## src/rtl/alu_pkg.sv

```systemverilog
// Shared types for the ALU issue stage: ALU op encoding,
// RV32I major opcodes and the issue payload bundle.
package alu_pkg;

   localparam int DATA_W = 32;

   typedef enum logic [3:0] {
      ALU_ADD  = 4'd0,
      ALU_SUB  = 4'd1,
      ALU_AND  = 4'd2,
      ALU_OR   = 4'd3,
      ALU_XOR  = 4'd4,
      ALU_SLL  = 4'd5,
      ALU_SRL  = 4'd6,
      ALU_SRA  = 4'd7,
      ALU_SLT  = 4'd8,
      ALU_SLTU = 4'd9
   } alu_op_e;

   localparam logic [6:0] OPC_OP     = 7'b0110011;
   localparam logic [6:0] OPC_OP_IMM = 7'b0010011;
   localparam logic [6:0] OPC_LUI    = 7'b0110111;
   localparam logic [6:0] OPC_AUIPC  = 7'b0010111;
   localparam logic [6:0] OPC_LOAD   = 7'b0000011;
   localparam logic [6:0] OPC_STORE  = 7'b0100011;
   localparam logic [6:0] OPC_BRANCH = 7'b1100011;
   localparam logic [6:0] OPC_JAL    = 7'b1101111;
   localparam logic [6:0] OPC_JALR   = 7'b1100111;

   typedef struct packed {
      logic [DATA_W-1:0] a;
      logic [DATA_W-1:0] b;
      alu_op_e           op;
      logic [DATA_W-1:0] pc;
      logic [4:0]        rd;
      logic              we;
      logic              illegal;
   } issue_t;

endpackage

```

## src/rtl/alu_issue_dec.sv

```systemverilog
// Combinational RV32I decode: instr/pc/rs data -> issue payload.
// Ports: instr, pc, rs1_data, rs2_data in; pl (issue_t) out.
// ALU_ISSUE_ILLEGAL_EN enables funct7 and unknown-opcode flagging.
module alu_issue_dec
   import alu_pkg::*;
#(
   parameter int XLEN   = 32,
   parameter int PC_INC = 4
) (
   input  logic [31:0]     instr,
   input  logic [XLEN-1:0] pc,
   input  logic [XLEN-1:0] rs1_data,
   input  logic [XLEN-1:0] rs2_data,
   output issue_t          pl
);

   logic [6:0]      opc;
   logic [2:0]      f3;
   logic [4:0]      rd;
   logic [XLEN-1:0] imm_i;
   logic [XLEN-1:0] imm_s;
   logic [XLEN-1:0] imm_u;
   logic [XLEN-1:0] shamt;
   logic            wr_ok;
`ifdef ALU_ISSUE_ILLEGAL_EN
   logic [6:0]      f7;
   logic            ill;
   assign f7 = instr[31:25];
`endif

   assign opc   = instr[6:0];
   assign f3    = instr[14:12];
   assign rd    = instr[11:7];
   assign imm_i = {{20{instr[31]}}, instr[31:20]};
   assign imm_s = {{20{instr[31]}}, instr[31:25], instr[11:7]};
   assign imm_u = {instr[31:12], 12'b0};
   assign shamt = {27'b0, instr[24:20]};

   always_comb begin
      pl      = '0;
      pl.op   = ALU_ADD;
      pl.pc   = pc;
      pl.rd   = rd;
      wr_ok   = 1'b0;
`ifdef ALU_ISSUE_ILLEGAL_EN
      ill     = 1'b0;
`endif
      unique case (opc)
         OPC_OP: begin
            pl.a  = rs1_data;
            pl.b  = rs2_data;
            wr_ok = 1'b1;
            unique case (f3)
               3'b000: pl.op = instr[30] ? ALU_SUB : ALU_ADD;
               3'b001: pl.op = ALU_SLL;
               3'b010: pl.op = ALU_SLT;
               3'b011: pl.op = ALU_SLTU;
               3'b100: pl.op = ALU_XOR;
               3'b101: pl.op = instr[30] ? ALU_SRA : ALU_SRL;
               3'b110: pl.op = ALU_OR;
               3'b111: pl.op = ALU_AND;
            endcase
`ifdef ALU_ISSUE_ILLEGAL_EN
            // Only SUB and SRA use the alternate funct7.
            ill = !((f7 == 7'h00) ||
                    (f7 == 7'h20 &&
                     (f3 == 3'b000 || f3 == 3'b101)));
`endif
         end
         OPC_OP_IMM: begin
            pl.a  = rs1_data;
            pl.b  = imm_i;
            wr_ok = 1'b1;
            unique case (f3)
               3'b000: pl.op = ALU_ADD;
               3'b001: begin
                  pl.op = ALU_SLL;
                  pl.b  = shamt;
               end
               3'b010: pl.op = ALU_SLT;
               3'b011: pl.op = ALU_SLTU;
               3'b100: pl.op = ALU_XOR;
               3'b101: begin
                  pl.op = instr[30] ? ALU_SRA : ALU_SRL;
                  pl.b  = shamt;
               end
               3'b110: pl.op = ALU_OR;
               3'b111: pl.op = ALU_AND;
            endcase
`ifdef ALU_ISSUE_ILLEGAL_EN
            if (f3 == 3'b001)
               ill = (f7 != 7'h00);
            else if (f3 == 3'b101)
               ill = !(f7 == 7'h00 || f7 == 7'h20);
`endif
         end
         OPC_LUI: begin
            pl.b  = imm_u;
            wr_ok = 1'b1;
         end
         OPC_AUIPC: begin
            pl.a  = pc;
            pl.b  = imm_u;
            wr_ok = 1'b1;
         end
         OPC_LOAD: begin
            pl.a  = rs1_data;
            pl.b  = imm_i;
            wr_ok = 1'b1;
         end
         OPC_STORE: begin
            pl.a = rs1_data;
            pl.b = imm_s;
         end
         OPC_BRANCH: begin
            pl.a = rs1_data;
            pl.b = rs2_data;
            unique case (f3[2:1])
               2'b00:   pl.op = ALU_SUB;
               2'b10:   pl.op = ALU_SLT;
               2'b11:   pl.op = ALU_SLTU;
               default: pl.op = ALU_ADD;
            endcase
         end
         OPC_JAL, OPC_JALR: begin
            // Link value pc + PC_INC is produced by the ALU.
            pl.a  = pc;
            pl.b  = XLEN'(PC_INC);
            wr_ok = 1'b1;
         end
         default: begin
`ifdef ALU_ISSUE_ILLEGAL_EN
            ill = 1'b1;
`endif
         end
      endcase
`ifdef ALU_ISSUE_ILLEGAL_EN
      pl.illegal = ill;
      pl.we      = wr_ok && (rd != 5'd0) && !ill;
`else
      pl.illegal = 1'b0;
      pl.we      = wr_ok && (rd != 5'd0);
`endif
   end

endmodule

```

## src/rtl/alu_issue.sv

```systemverilog
// ALU issue stage: decode plus a registered valid/ready slot with skid.
// Ports: clk, rst (sync high), flush, in_* handshake/data,
// out_* handshake/ALU operands. Macro: ALU_ISSUE_ILLEGAL_EN.
module alu_issue
   import alu_pkg::*;
#(
   parameter int XLEN   = 32,
   parameter int PC_INC = 4
) (
   input  logic            clk,
   input  logic            rst,
   input  logic            flush,
   input  logic            in_valid,
   output logic            in_ready,
   input  logic [31:0]     in_instr,
   input  logic [XLEN-1:0] in_pc,
   input  logic [XLEN-1:0] in_rs1_data,
   input  logic [XLEN-1:0] in_rs2_data,
   output logic            out_valid,
   input  logic            out_ready,
   output logic [XLEN-1:0] out_a,
   output logic [XLEN-1:0] out_b,
   output logic [3:0]      out_op,
   output logic [XLEN-1:0] out_pc,
   output logic [4:0]      out_rd,
   output logic            out_we,
   output logic            out_illegal
);

   issue_t dec_pl;
   issue_t main_q, main_d;
   issue_t skid_q, skid_d;
   logic   main_v_q, main_v_d;
   logic   skid_v_q, skid_v_d;
   logic   in_fire;

   alu_issue_dec #(
      .XLEN   (XLEN),
      .PC_INC (PC_INC)
   ) u_dec (
      .instr    (in_instr),
      .pc       (in_pc),
      .rs1_data (in_rs1_data),
      .rs2_data (in_rs2_data),
      .pl       (dec_pl)
   );

   // Ready depends only on skid occupancy, never on out_ready.
   assign in_ready = !rst && !skid_v_q;
   assign in_fire  = in_valid && in_ready;

   always_comb begin
      main_d   = main_q;
      main_v_d = main_v_q;
      skid_d   = skid_q;
      skid_v_d = skid_v_q;
      if (flush) begin
         main_v_d = 1'b0;
         skid_v_d = 1'b0;
      end else if (main_v_q && !out_ready) begin
         if (in_fire) begin
            skid_d   = dec_pl;
            skid_v_d = 1'b1;
         end
      end else if (skid_v_q) begin
         // in_ready is low here, so no new entry competes.
         main_d   = skid_q;
         main_v_d = 1'b1;
         skid_v_d = 1'b0;
      end else begin
         main_v_d = in_fire;
         if (in_fire)
            main_d = dec_pl;
      end
   end

   always_ff @(posedge clk) begin
      if (rst) begin
         main_q   <= '0;
         skid_q   <= '0;
         main_v_q <= 1'b0;
         skid_v_q <= 1'b0;
      end else begin
         main_q   <= main_d;
         skid_q   <= skid_d;
         main_v_q <= main_v_d;
         skid_v_q <= skid_v_d;
      end
   end

   assign out_valid   = main_v_q;
   assign out_a       = main_q.a;
   assign out_b       = main_q.b;
   assign out_op      = main_q.op;
   assign out_pc      = main_q.pc;
   assign out_rd      = main_q.rd;
   assign out_we      = main_q.we;
   assign out_illegal = main_q.illegal;

endmodule

```

## config.mk

```make
export PLATFORM = asap7
export DESIGN_NAME = alu_issue
export DESIGN_NICKNAME = d
export VERILOG_FILES = /design/src/rtl/alu_pkg.sv /design/src/rtl/alu_issue_dec.sv /design/src/rtl/alu_issue.sv
export SDC_FILE = /design/constraint.sdc
export NUM_CORES = 1
export LEC_CHECK = 0
export BUFFER_PORTS_ARGS = -buffer_cell BUFx2_ASAP7_75t_R
export CORE_UTILIZATION = 24
export CORNER = TC
export CTS_CLUSTER_SIZE = 28
export DETAILED_ROUTE_END_ITERATION = 7
export PLACE_DENSITY = 0.55
export REMOVE_ABC_BUFFERS = 1
export SYNTH_ARGS = -nofsm -noshare
export SYNTH_HDL_FRONTEND = slang
export SYNTH_SLANG_ARGS = --single-unit
```

## constraint.sdc

```tcl
# times in ps, capacitances in fF
create_clock -name clk -period 340 [get_ports clk]
set_input_delay 51 -clock clk [delete_from_list [all_inputs] [get_ports clk]]
set_output_delay 51 -clock clk [all_outputs]
set_load 3 [all_outputs]
```

# Yosys cells after proc, flatten, opt, wreduce, memory -nomap -nowiden

Index checks and enable logic that the tools add are counted.

Equal/unequal tests: 18
Mux-type cells: 13
Bitwise gates (word level): 2
Reductions and logical operators: 22

Operators by type and width:

| operator           | number |
|---|---|
| $mux 107           | 2 |
| $pmux 32 s6        | 1 |
| $pmux 32 s2        | 1 |
| $pmux 4 s8         | 2 |
| $mux 32            | 1 |
| $pmux 4 s3         | 2 |
| $eq 7x6->1 const B | 3 |
| $eq 7x7->1 const B | 3 |
| $eq 7x5->1 const B | 2 |
| $eq 3x3->1 const B | 4 |
| $reduce_or 2->1    | 5 |
| $eq 7x2->1 const B | 1 |
| $reduce_or 7->1    | 1 |
| $eq 3x2->1 const B | 2 |
| $reduce_and 3->1   | 2 |
| $reduce_or 3->1    | 2 |
| $reduce_bool 5->1  | 1 |
| $reduce_or 5->1    | 1 |
| $eq 2x2->1 const B | 2 |
| $logic_and 1x1->1  | 4 |
| $mux 1             | 4 |
| $eq 3x1->1 const B | 1 |
| $logic_not 1->1    | 3 |
| $logic_not 3->1    | 1 |
| other kinds (3)    | 4 |

Bits in registers: 215
Input port bits: 133

# Depth between registers and ports, before layout

Gate-level depths: netlist of the first run.

Depth in word-level cells: 6
Mapped depth: 8

# By module

A second synthesis of the first run with hierarchy kept.

Cells, all modules: 1365
Area, all modules: 171.723 µm²

By module, submodules not included:

| module        | instances | cells each | area each (µm²) |
|---|---|---|---|
| alu_issue     | 1         | 1206       | 154.519 |
| alu_issue_dec | 1         | 159        | 17.204 |

# Worst setup path after synthesis of the first run

Ideal clock, no wire load.

Path kind: input-to-reg
From: in in_instr[1]
To: reg main_q (netlist bit out_a[10])
Setup time: 20.1 ps
Arrival: 239.6 ps
Slack: 80.3 ps
Stages: 6
Path buffers: 1
Path through: AND2x2 > AND5x1 > AO21x1 > BUFx2 > AO22x1 > OA211x2

Longest elaborated chain between the ends: 5

Ends and longest elaborated chain:

| element                                                             | line                | source |
|---|---|---|
| from (decl)                                                         | alu_issue.sv:15     | `input logic [31:0] in_instr,` |
| $eq 7x6->1, or another cell as far along                            | alu_issue_dec.sv:48 | `unique case (opc)` |
| $reduce_or 5->1 (no source line) or $reduce_or 3->1 (tied branches) | --                  |  |
| $pmux 32 s2 (*)                                                     | alu_issue_dec.sv:48 |  |
| $mux 107 (*)                                                        | alu_issue.sv:72     | `if (in_fire)` |
| $mux 107 (*)                                                        | alu_issue.sv:65     | `end else if (skid_v_q) begin` |
| to (signal assigned)                                                | alu_issue.sv:84     | `main_q <= main_d;` |
| to (decl)                                                           | alu_issue.sv:31     | `issue_t main_q, main_d;` |

Every way passes the cells marked *; elsewhere a longest branch is shown, timed or not. The select of a mux whose other input is x is not followed.
A chain may end at the register's enable or synchronous reset.

# Final worst setup path of the first run

From: reg skid_v_q
To: reg main_q (netlist bit out_a[30])

Longest elaborated chain between the ends: 5

Ends and longest elaborated chain:

| element                            | line            | source |
|---|---|---|
| from (decl)                        | alu_issue.sv:34 | `logic skid_v_q, skid_v_d;` |
| from (signal assigned)             | alu_issue.sv:87 | `skid_v_q <= skid_v_d;` |
| $logic_not 1->1                    | alu_issue.sv:49 | `assign in_ready = !rst && !skid_v_q;` |
| $logic_and 1x1->1                  | alu_issue.sv:49 |  |
| $logic_and 1x1->1                  | alu_issue.sv:50 | `assign in_fire = in_valid && in_ready;` |
| $reduce_bool 2->1 (no source line) | --              |  |
| $reduce_and 3->1 (no source line)  | --              |  |

Several ways; a longest one is shown, not always the timed one.

==> run metrics, run 1 <==
outcome=complete, no violations; Final Skew=7.94 ps; Syn Inst Count=1,161; final period utilization=97.5%; crit path capture type=flop; drt initial violations=263; Setup WS post-layout=8.54 ps; sequential share of power=48.0%; worst path buffer plus inverter count=2; Reg2Reg Launch Point=skid_v_q; CP max FO=44; Slew Viols, Final=0; gpl congestion=0.549; RSZ-0062 raised after global routing=false; Comb power frac=12.5%; vias in the first global route=11,200; Num CTS Buffers=15; switch share=25.3%; Power Density=9150 nW/µm²; MaxCap Viol Count=0; area leader, netlist=DFFHQNx1; DPL Wire Length=2810 µm; Final min period=331 ps; router iterations before antenna repair=4; ranking of synthesized cells by area=DFFHQNx1 (41%), OA21x2 (13%), OA211x2 (11%); Hold Path Class=in2reg; Most Frequent Cell on Critical Path=OR3x1; initial core utilization=24.3%; Synth Cell Area=151 µm²; R2R depth=6; antenna diode count=0; crit path max-delay cell type=DFFHQNx3; Ports=242; CTS Sinks=214; Port Buffer Count=240; commonest register cell after synthesis=DFFHQNx1; Longest Clk Path Bufs=3; largest net degree at the start of global routing=91; GR Overflow Total=0; required time worst endpoint=414 ps; root buffer cell=BUFx8; worst setup path class=reg2reg; Sw Pwr=0.416 mW; Critical Path Start=skid_v_q; Worst path depth=6; Antenna Violating Nets Remaining=0; Int Pwr=1.23 mW; share of the synthesized area in the top cell type=41.2%; ys async rst share=0%; Rel. slew slack=54.3%; first-pass GRT wire length=6390 µm; DR vias=11,900; Final Setup Violations=0; Placeable Area=622 µm²; worst skew pair latency=85 ps; area delta synth->final=18.5%; post-synthesis sequential area ratio=41.2%; Unique masters post-synth=31; Via density=7.55; Final Non-Filler Cells=1,575; clock transition at the registers of the reported paths=17 ps; Core Rows=92; chip height=27.1 µm; fmax=3.02 GHz; Lkg Pwr=179 nW; share of cells above drive strength 1=50.0%; placed instance count=1,509; Die Width=27.1 µm; CP top delay family=simple AND/OR/NAND/NOR gates; Cell Chain, Critical Path=BUFx3, OA21x2, OR3x1, BUFx10, OR3x1, OA211x2; All-Layer GR Usage=6.83%; synth warn=1; WHS=3.47 ps; top-count cell post-synth=DFFHQNx1; Clock power frac=39.5%; Seq cells post-synth=214; crit path DAT=406 ps; hold path cells=2; endpoints failing hold=0; syn avg cell area=0.130 µm²; Die Area=735 µm²; final net count=1,515; Fillers=2,781; CP max stage delay=79 ps; Hold Crit Start=in_pc[11]; wirelength, routed=4370 µm; commonest cells in the netlist=DFFHQNx1 (214), OA21x2 (197), INVx1 (181); total number of H-tree levels=1; pre-CTS WS=34.5 ps; startpoint types=flop; worst slew pin tran=146 ps; drt wl/cell=2.77 µm; DRC Markers=0; CTS tree=built; Worst IR Drop VDD=0.00356 V
==> cell families after synthesis <==
| logic type | after synthesis | synth area share, % |
|---|---|---|
| buffers and inverters | 291 | 11.2 |
| XOR/XNOR | 2 | 0.212 |
| other | 1 | 0.0289 |
| AND/OR/NAND/NOR | 186 | 11.1 |
| AO/OA/AOI/OAI | 467 | 36.3 |
| flip-flops | 214 | 41.2 |
==> power groups by stage <==
stage / clock network (mW) / logic (mW) / registers [mW]
after global routing: 0.682 / 0.216 / 0.788
after detailed placement: 0 / 0.199 / 0.813
final: 0.649 / 0.205 / 0.789
after floorplan: 0 / 0.116 / 0.813
after global placement: 0 / 0.199 / 0.813
after CTS: 0.661 / 0.206 / 0.790
==> path summary, 6_finish.rpt <==
kind	to	slack, ps
setup / recovery	out_a[30]	9
hold / removal	skid_q[18]	3
setup reg to reg	out_a[30]	9
hold reg to reg	out_pc[15]	58
==> placed cells by master (no fill, tap or decap), types with 2 or more instances in the layout <==
| cell | synthesis | layout |
|---|---|---|
| OR3x1 | 67 | 67 |
| INVx5 | 0 | 2 |
| BUFx3 | 21 | 18 |
| BUFx24 | 0 | 3 |
| OA21x2 | 197 | 197 |
| AOI211x1 | 41 | 41 |
| AOI21x1 | 3 | 3 |
| DFFHQNx1 | 214 | 213 |
| NAND2x1 | 85 | 85 |
| OR5x1 | 3 | 3 |
| BUFx2 | 79 | 277 |
| BUFx8 | 0 | 3 |
| INVx3 | 0 | 2 |
| BUFx10 | 0 | 3 |
| OR4x1 | 2 | 2 |
| AND3x1 | 8 | 8 |
| AND2x2 | 4 | 3 |
| INVx1 | 181 | 179 |
| AND4x1 | 4 | 4 |
| AO221x1 | 20 | 20 |
| AND5x1 | 4 | 4 |
| INVx2 | 1 | 2 |
| AO22x1 | 42 | 42 |
| BUFx16f | 0 | 14 |
| NOR2x1 | 6 | 6 |
| OA211x2 | 146 | 146 |
| AO21x1 | 15 | 15 |
| BUFx6f | 9 | 14 |
==> stage by stage <==
step,cell area (µm²),power [mW],setup TNS (ps),utilization [%]
floorplan,142,0.929,-141308,-
global placement,170,1.01,0,27.2
detailed placement,170,1.01,0,27.2
CTS,178,1.66,0,28.6
global route,179,1.69,0,28.8
finish,179,1.64,0,28.8
==> sequential cells by signal (all words and copies together), names as in the netlist <==
register   cells
out_valid      1
skid_q       106
out_rd         5
out_a         32
skid_v_q       1
out_op         4
out_pc        32
out_b         32
out_we         1
==> per-layer routing <==
| layer | wire (µm) | share of wire [%] | up-vias | track usage, % |
|---|---|---|---|---|
| M4 | 364 | 8.3 | 172 | 1.82 |
| M6 | 0 | 0 | 0 | 0 |
| M1 | - | - | 4489 | - |
| M7 | 0 | 0 | - | 0 |
| M2 | 1820 | 42 | 6565 | 16.2 |
| M5 | 185 | 4.2 | 0 | 1.87 |
| M3 | 2000 | 46 | 670 | 13.4 |
==> final cells by class <==
cell class / instances / area, µm² / share of cell area (%)
well taps: 184 / 5.37 / 2.99
clock inverters: 6 / 0.612 / 0.341
inverters: 182 / 8.03 / 4.48
clock buffers: 20 / 5.51 / 3.07
flip-flops and latches: 214 / 62.4 / 34.8
multi-input cells: 655 / 72.1 / 40.2
repair buffers: 313 / 25.4 / 14.1
tie cells: 1 / 0.0437 / 0.0244
==> timing repair <==
item / CTS / global route
hold buffers: 33 / 2
resized for setup: 1 / 4
pin swaps: 0 / 1
setup buffers: 0 / 3
cloned: 0 / 2
setup endpoints to repair: 1 / 1
hold endpoints to repair: 33 / 2
No activity file was read; power rests on OpenSTA's default activity.
==> run 2, diff against run 1 <==
--- a/config.mk
+++ b/config.mk
@@ -12,5 +12,4 @@
 export DETAILED_ROUTE_END_ITERATION = 7
 export PLACE_DENSITY = 0.55
-export REMOVE_ABC_BUFFERS = 1
 export SYNTH_ARGS = -nofsm -noshare
 export SYNTH_HDL_FRONTEND = slang
==> constraint.sdc (replaced) <==
# times in ps, capacitances in fF
create_clock -name clk -period 340 [get_ports clk]
set_input_delay 17 -clock clk [delete_from_list [all_inputs] [get_ports clk]]
set_output_delay 17 -clock clk [all_outputs]
set_load 3 [all_outputs]
==> run metrics, run 2 (same netlist as run 1, synthesis figures left out) <==
outcome=finished with violations; failing checks=negative setup slack; Reg with most FFs=skid_q; chip height=27.1 µm (unchanged); All-Layer GR Usage=7.35% (+0.52 points); drt initial violations=275 (+4.6%); Port Buffer Count=240 (unchanged); most common cell after layout, fill and taps aside=BUFx2; DR WL M3=2160 µm (+8.2%); vias in the first global route=12,300 (+9.6%); router iterations before antenna repair=4 (unchanged); CP max stage delay=77 ps (-2 ps); RR Endpoint=skid_q[27]; clock transition at the registers of the reported paths=22 ps (+5 ps); worst skew pair latency=86 ps (about the same); wirelength, routed=4620 µm (+5.7%); Clock power frac=38.3% (-1.2 points); Design Area, Final=194 µm² (+8.3%); CTS Sinks=214 (unchanged); RSZ-0062 raised after global routing=true; Die Width=27.1 µm (unchanged); most frequent cells in the layout=BUFx2 (506), DFFHQNx1 (213), OA21x2 (197); final net count=1,729 (+14%); Via density=7.18 (-5.0%); hold-critical path endpoint=skid_q[39]; crit path max-delay cell type=DFFHQNx3; initial core utilization=24.3% (unchanged); Core Rows=92 (unchanged); pre-CTS WS=52.3 ps (+17.8 ps); Lkg Pwr=194 nW (+8.2%); root buffer cell=BUFx8; Num CTS Buffers=15 (unchanged); max reg flops=106 (unchanged); Critical Path Start=skid_v_q; final period utilization=100% (+2.5 points); Longest Clk Path Bufs=3 (unchanged); Final Setup Violations=2 (+2); CP max FO=63 (+43%); Int Pwr=1.25 mW (+2.2%); area delta synth->final=28.4%; Hold Crit Start=in_instr[6]; Die Area=735 µm² (unchanged); total number of H-tree levels=1 (unchanged); switch share=24.8% (-0.51 points); endpoints failing hold=0 (unchanged); crit path DAT=411 ps (+5 ps); startpoint types=flop; worst setup path class=reg2reg; Setup WS post-layout=-0.0612 ps (-8.60 ps); largest net degree at the start of global routing=148 (+63%); hold path cells=4 (+2); crit path capture type=flop; CP top delay family=buffers and inverters; Slew Viols, Final=0 (unchanged); R2R depth=6 (unchanged); Rel. slew slack=41.8% (-12 points); Placeable Area=622 µm² (unchanged); share of cells above drive strength 1=57.0% (+7.0 points); Final min period=340 ps (+8.60 ps); GR Overflow Total=0 (unchanged); Hold Path Class=in2reg; worst slew pin tran=186 ps (+39.8 ps); MaxCap Viol Count=0 (unchanged); Antenna Violating Nets Remaining=0 (unchanged); Final Skew=9.95 ps (+2.01 ps); sequential share of power=47.3% (-0.7 points); Worst path depth=6 (unchanged); Comb power frac=14.4% (+1.9 points); DRC Markers=0 (unchanged); syn nets=1,294; Sw Pwr=0.414 mW (-0.52%); setup slack, reg-to-reg=-0.06 ps (-9 ps); M4 WL=399 µm (+9.6%); DPL Wire Length=2840 µm (+0.89%); post-CTS setup buffers=0 (unchanged); fmax=2.94 GHz (-2.5%); Reg2Reg Launch Point=skid_v_q; Cell Area, Placed=169 µm² (-0.50%); CTS tree=built; Power Density=8580 nW/µm² (-6.3%); drt wl/cell=2.58 µm (-6.9%); Ports=242 (unchanged); wl on M2=1870 µm (+2.9%); worst path buffer plus inverter count=3 (+1); Worst IR Drop VDD=0.00321 V (-9.9%); gpl congestion=0.551 (+0.29%); Cell Chain, Critical Path=INVx1, OR3x1, BUFx24, NAND2x2, OA211x2, BUFx2; antenna diode count=0 (unchanged); required time worst endpoint=411 ps (-4 ps); first-pass GRT wire length=6870 µm (+7.5%); DR vias=12,800 (+7.9%)
==> run 2: changes by cell type in the layout (fill, tap and decap cells not counted), moves of 2 or more <==
cell,delta
BUFx6f,-5
BUFx2,+229
BUFx10,+2
NAND2x1,-6
NAND2x2,+6
BUFx3,-7
INVx5,-2
==> run 2: worst register-to-register path, delay by kind of cell (launching register included) <==
kind | cells | stage delay (ps)
buffers and inverters | 3 | 82
AND/OR/NAND/NOR | 2 | 134
flip-flops | 1 | 77
AO/OA/AOI/OAI | 1 | 31
==> run 2: through the flow <==
step / util (%) / power, mW / cells / hold WS, ps / setup TNS [ps]
finish: 31.2 / 1.67 / 1788 / 3.20 / -0.0663
global route: 31.2 / 1.71 / 1788 / 0.107 / -65.3
CTS: 31.1 / 1.68 / 1781 / 0.0554 / 0
detailed placement: 27.1 / 1.01 / 1500 / 56.1 / 0
global placement: 27.1 / 1.01 / 1500 / 55.5 / 0
floorplan: - / 0.940 / 1161 / 33.0 / 0
==> run 2: area by class of cell <==
type	instances	area, µm²
clock buffers	23	5.76
multi-input cells	655	72.5
flip-flops and latches	214	62.4
tie cells	1	0.0437
clock inverters	2	0.146
well taps	184	5.37
fillers	2788	428
repair buffers	527	40.1
inverters	182	8.02
==> run 2: worst max-delay path by stage <==
stage / endpoint / slack, ps
2_1_floorplan: skid_q[79] / 86
3_3_place_gp: out_b[17] / 53
3_5_place_dp: out_b[15] / 52
4_1_cts: in_ready / 8
5_1_grt: in_ready / -12
6_report: skid_q[27] / -0.06
==> run 2: what timing repair did <==
action / in CTS / in global routing
endpoints found under the setup margin: 1 / 8
cloned: 0 / 0
gates resized for setup: 2 / 8
pin swaps: 0 / 7
hold buffers: 256 / 7
hold endpoints to repair: 204 / 8
==> run 2: power by group through the flow <==
| stage | registers (mW) | logic (mW) | clock network, mW |
|---|---|---|---|
| floorplan | 0.812 | 0.128 | 0 |
| global placement | 0.813 | 0.199 | 0 |
| detailed placement | 0.813 | 0.198 | 0 |
| CTS | 0.790 | 0.240 | 0.650 |
| global route | 0.788 | 0.252 | 0.675 |
| finish | 0.789 | 0.240 | 0.639 |
==> run 2: per-layer routing <==
metal	track usage, %	up-vias	part of all wire, %
M1	-	4916	-
M2	17.1	7027	41
M3	14.6	717	47
M4	2.08	176	8.6
M5	1.90	0	4.0
M6	0	0	0
M7	0	-	0
==> run 3, diff against run 2 <==
SKIP_CTS_REPAIR_TIMING = 1   (was unset)
clock period = 420 ps   (was 340 ps; I/O delays follow)
==> run metrics, run 3 (same netlist as run 1, synthesis figures left out) <==
Antenna Violating Nets Remaining=0 (unchanged); worst path buffer plus inverter count=1 (-2); worst skew pair latency=83 ps (-3 ps); Final Skew=6.77 ps (-3.18 ps); Critical Path Sink=skid_q[9]; vias in the first global route=10,700 (-13%); R2R depth=5 (-1); Ports=242 (unchanged); Power, Total=1.32 mW (-21%); Cell Chain, Critical Path=NOR2x1, NAND2x1, OR3x1, BUFx10, OA211x2; Final min period=366 ps (+25.6 ps); worst setup path class=reg2reg; total number of H-tree levels=1 (unchanged); area delta synth->final=25.5%; required time worst endpoint=495 ps (+84 ps); CTS Sinks=214 (unchanged); outcome=complete, no violations; clock transition at the registers of the reported paths=17 ps (-5 ps); TNS Setup=0 ps (+0.0663 ps); largest net degree at the start of global routing=94 (-36%); crit path capture type=flop; root buffer cell=BUFx8; All-Layer GR Usage=6.99% (-0.36 points); Die Width=27.1 µm (unchanged); Reg2Reg Launch Point=out_valid; GR Overflow Total=0 (unchanged); crit path max-delay cell type=OA211x2; startpoint types=flop; wirelength, routed=4600 µm (-0.32%); Reg with most FFs=skid_q; placed instance count=1,496 (-0.27%); Rel. slew slack=8.31% (-34 points); DR vias=12,800 (-0.32%); Port Buffer Count=240 (unchanged); Lkg Pwr=186 nW (-4.2%); M4 WL=338 µm (-15%); Num CTS Buffers=15 (unchanged); first-pass GRT wire length=6440 µm (-6.3%); final net count=1,687 (-2.4%); Core Rows=92 (unchanged); drt initial violations=273 (-0.73%); Multi-input gate area=72.1 µm² (-0.64%); RSZ-0062 raised after global routing=false; Via density=7.33 (+2.1%); Placeable Area=622 µm² (unchanged); CTS tree=built; final period utilization=87.1% (-13 points); DPL Wire Length=2830 µm (-0.32%); most common cell after layout, fill and taps aside=BUFx2; worst slew pin tran=293 ps (+107 ps); Fillers=2,796 (+0.29%); CP top delay family=simple AND/OR/NAND/NOR gates; Final Non-Filler Cells=1,745 (-2.4%); wl on M2=1900 µm (+1.2%); fmax=2.73 GHz (-7.0%); share of cells above drive strength 1=55.3% (-1.6 points); RR Endpoint=skid_q[9]; CP max FO=93 (+48%); FF+latch area=62.4 µm² (unchanged); setup slack, reg-to-reg=54 ps (+54 ps); gpl congestion=0.551 (about the same); antenna diode count=0 (unchanged); most frequent cells in the layout=BUFx2 (467), DFFHQNx1 (213), OA21x2 (197); Die Area=735 µm² (unchanged); Hold Path Class=in2reg; MaxCap Viol Count=0 (unchanged); drt wl/cell=2.64 µm (+2.1%); Power Density=6950 nW/µm² (-19%); Slew Viols, Final=0 (unchanged); Final Setup Violations=0 (-2); endpoints failing hold=0 (unchanged); Worst IR Drop VDD=0.00257 V (-20%); DR WL M3=2130 µm (-1.3%); Worst path depth=5 (-1); Longest Clk Path Bufs=3 (unchanged); DRC Markers=0 (unchanged); Design Area, Final=190 µm² (-2.3%); initial core utilization=24.3% (unchanged); Cell Area, Placed=168 µm² (-0.52%); syn nets=1,294 (unchanged); crit path DAT=441 ps (+30 ps); max reg flops=106 (unchanged); CP max stage delay=83 ps (+6 ps); Critical Path Start=out_valid; router iterations before antenna repair=5 (+1); chip height=27.1 µm (unchanged)
==> run 3: changes by cell type in the layout (fill, tap and decap cells not counted), sizes merged <==
cell / previous run / this run
INV: 184 / 185
CKINVDC: 0 / 1
BUF: 550 / 505
==> run 3: worst reg2reg max path, stage delays in order (launching register included) <==
cell and delay (ps):
DFFHQNx1 57, NOR2x1 38, NAND2x1 16, OR3x1 38
BUFx10 35, OA211x2 174
==> run 3: metrics by stage <==
stage                     util (%)  hold WS, ps  setup slack, ps
after floorplan                  -         37.0              166
after global placement        27.0         58.2              105
after detailed placement      27.0         57.8             99.0
after CTS                     27.9        -33.1             61.8
after global routing          30.5        0.116             47.8
final                         30.5         3.56             54.3
==> run 3: worst min path at each step <==
stage | cells past startpoint | from | endpoint
after detailed placement | 1 | out_pc[26] | out_pc[26]
after global placement | 1 | out_pc[2] | out_pc[2]
final | 5 | in_pc[6] | out_pc[6]
after CTS | 2 | in_pc[19] | skid_q[26]
after global routing | 4 | in_rs2_data[3] | skid_q[46]
after floorplan | 2 | in_rs2_data[2] | skid_q[45]
==> run 3: layout make-up <==
type                       count  share of cell area (%)
clock buffer                  20                    2.65
clock inverter                 4                   0.361
inverter                     182                    4.22
multi-input combinational    655                    37.9
sequential                   214                    32.9
tap                          184                    2.82
tie                            1                  0.0230
timing repair buffer         485                    19.1
==> run 3: per-layer routing <==
metal	up-vias	GRT usage, %	part of all wire, %
M6	0	0	0
M4	187	1.90	7.3
M7	-	0	0
M5	0	2.40	5.1
M2	7054	16.8	41
M3	723	13.2	46
M1	4831	-	-
==> run 3: where the power goes <==
group	internal [mW]	leakage [nW]	switching, mW
Clock	0.256	8.32	0.235
Sequential	0.631	47.4	0.00794
Combinational	0.0944	130	0.0959
Total	0.981	186	0.339
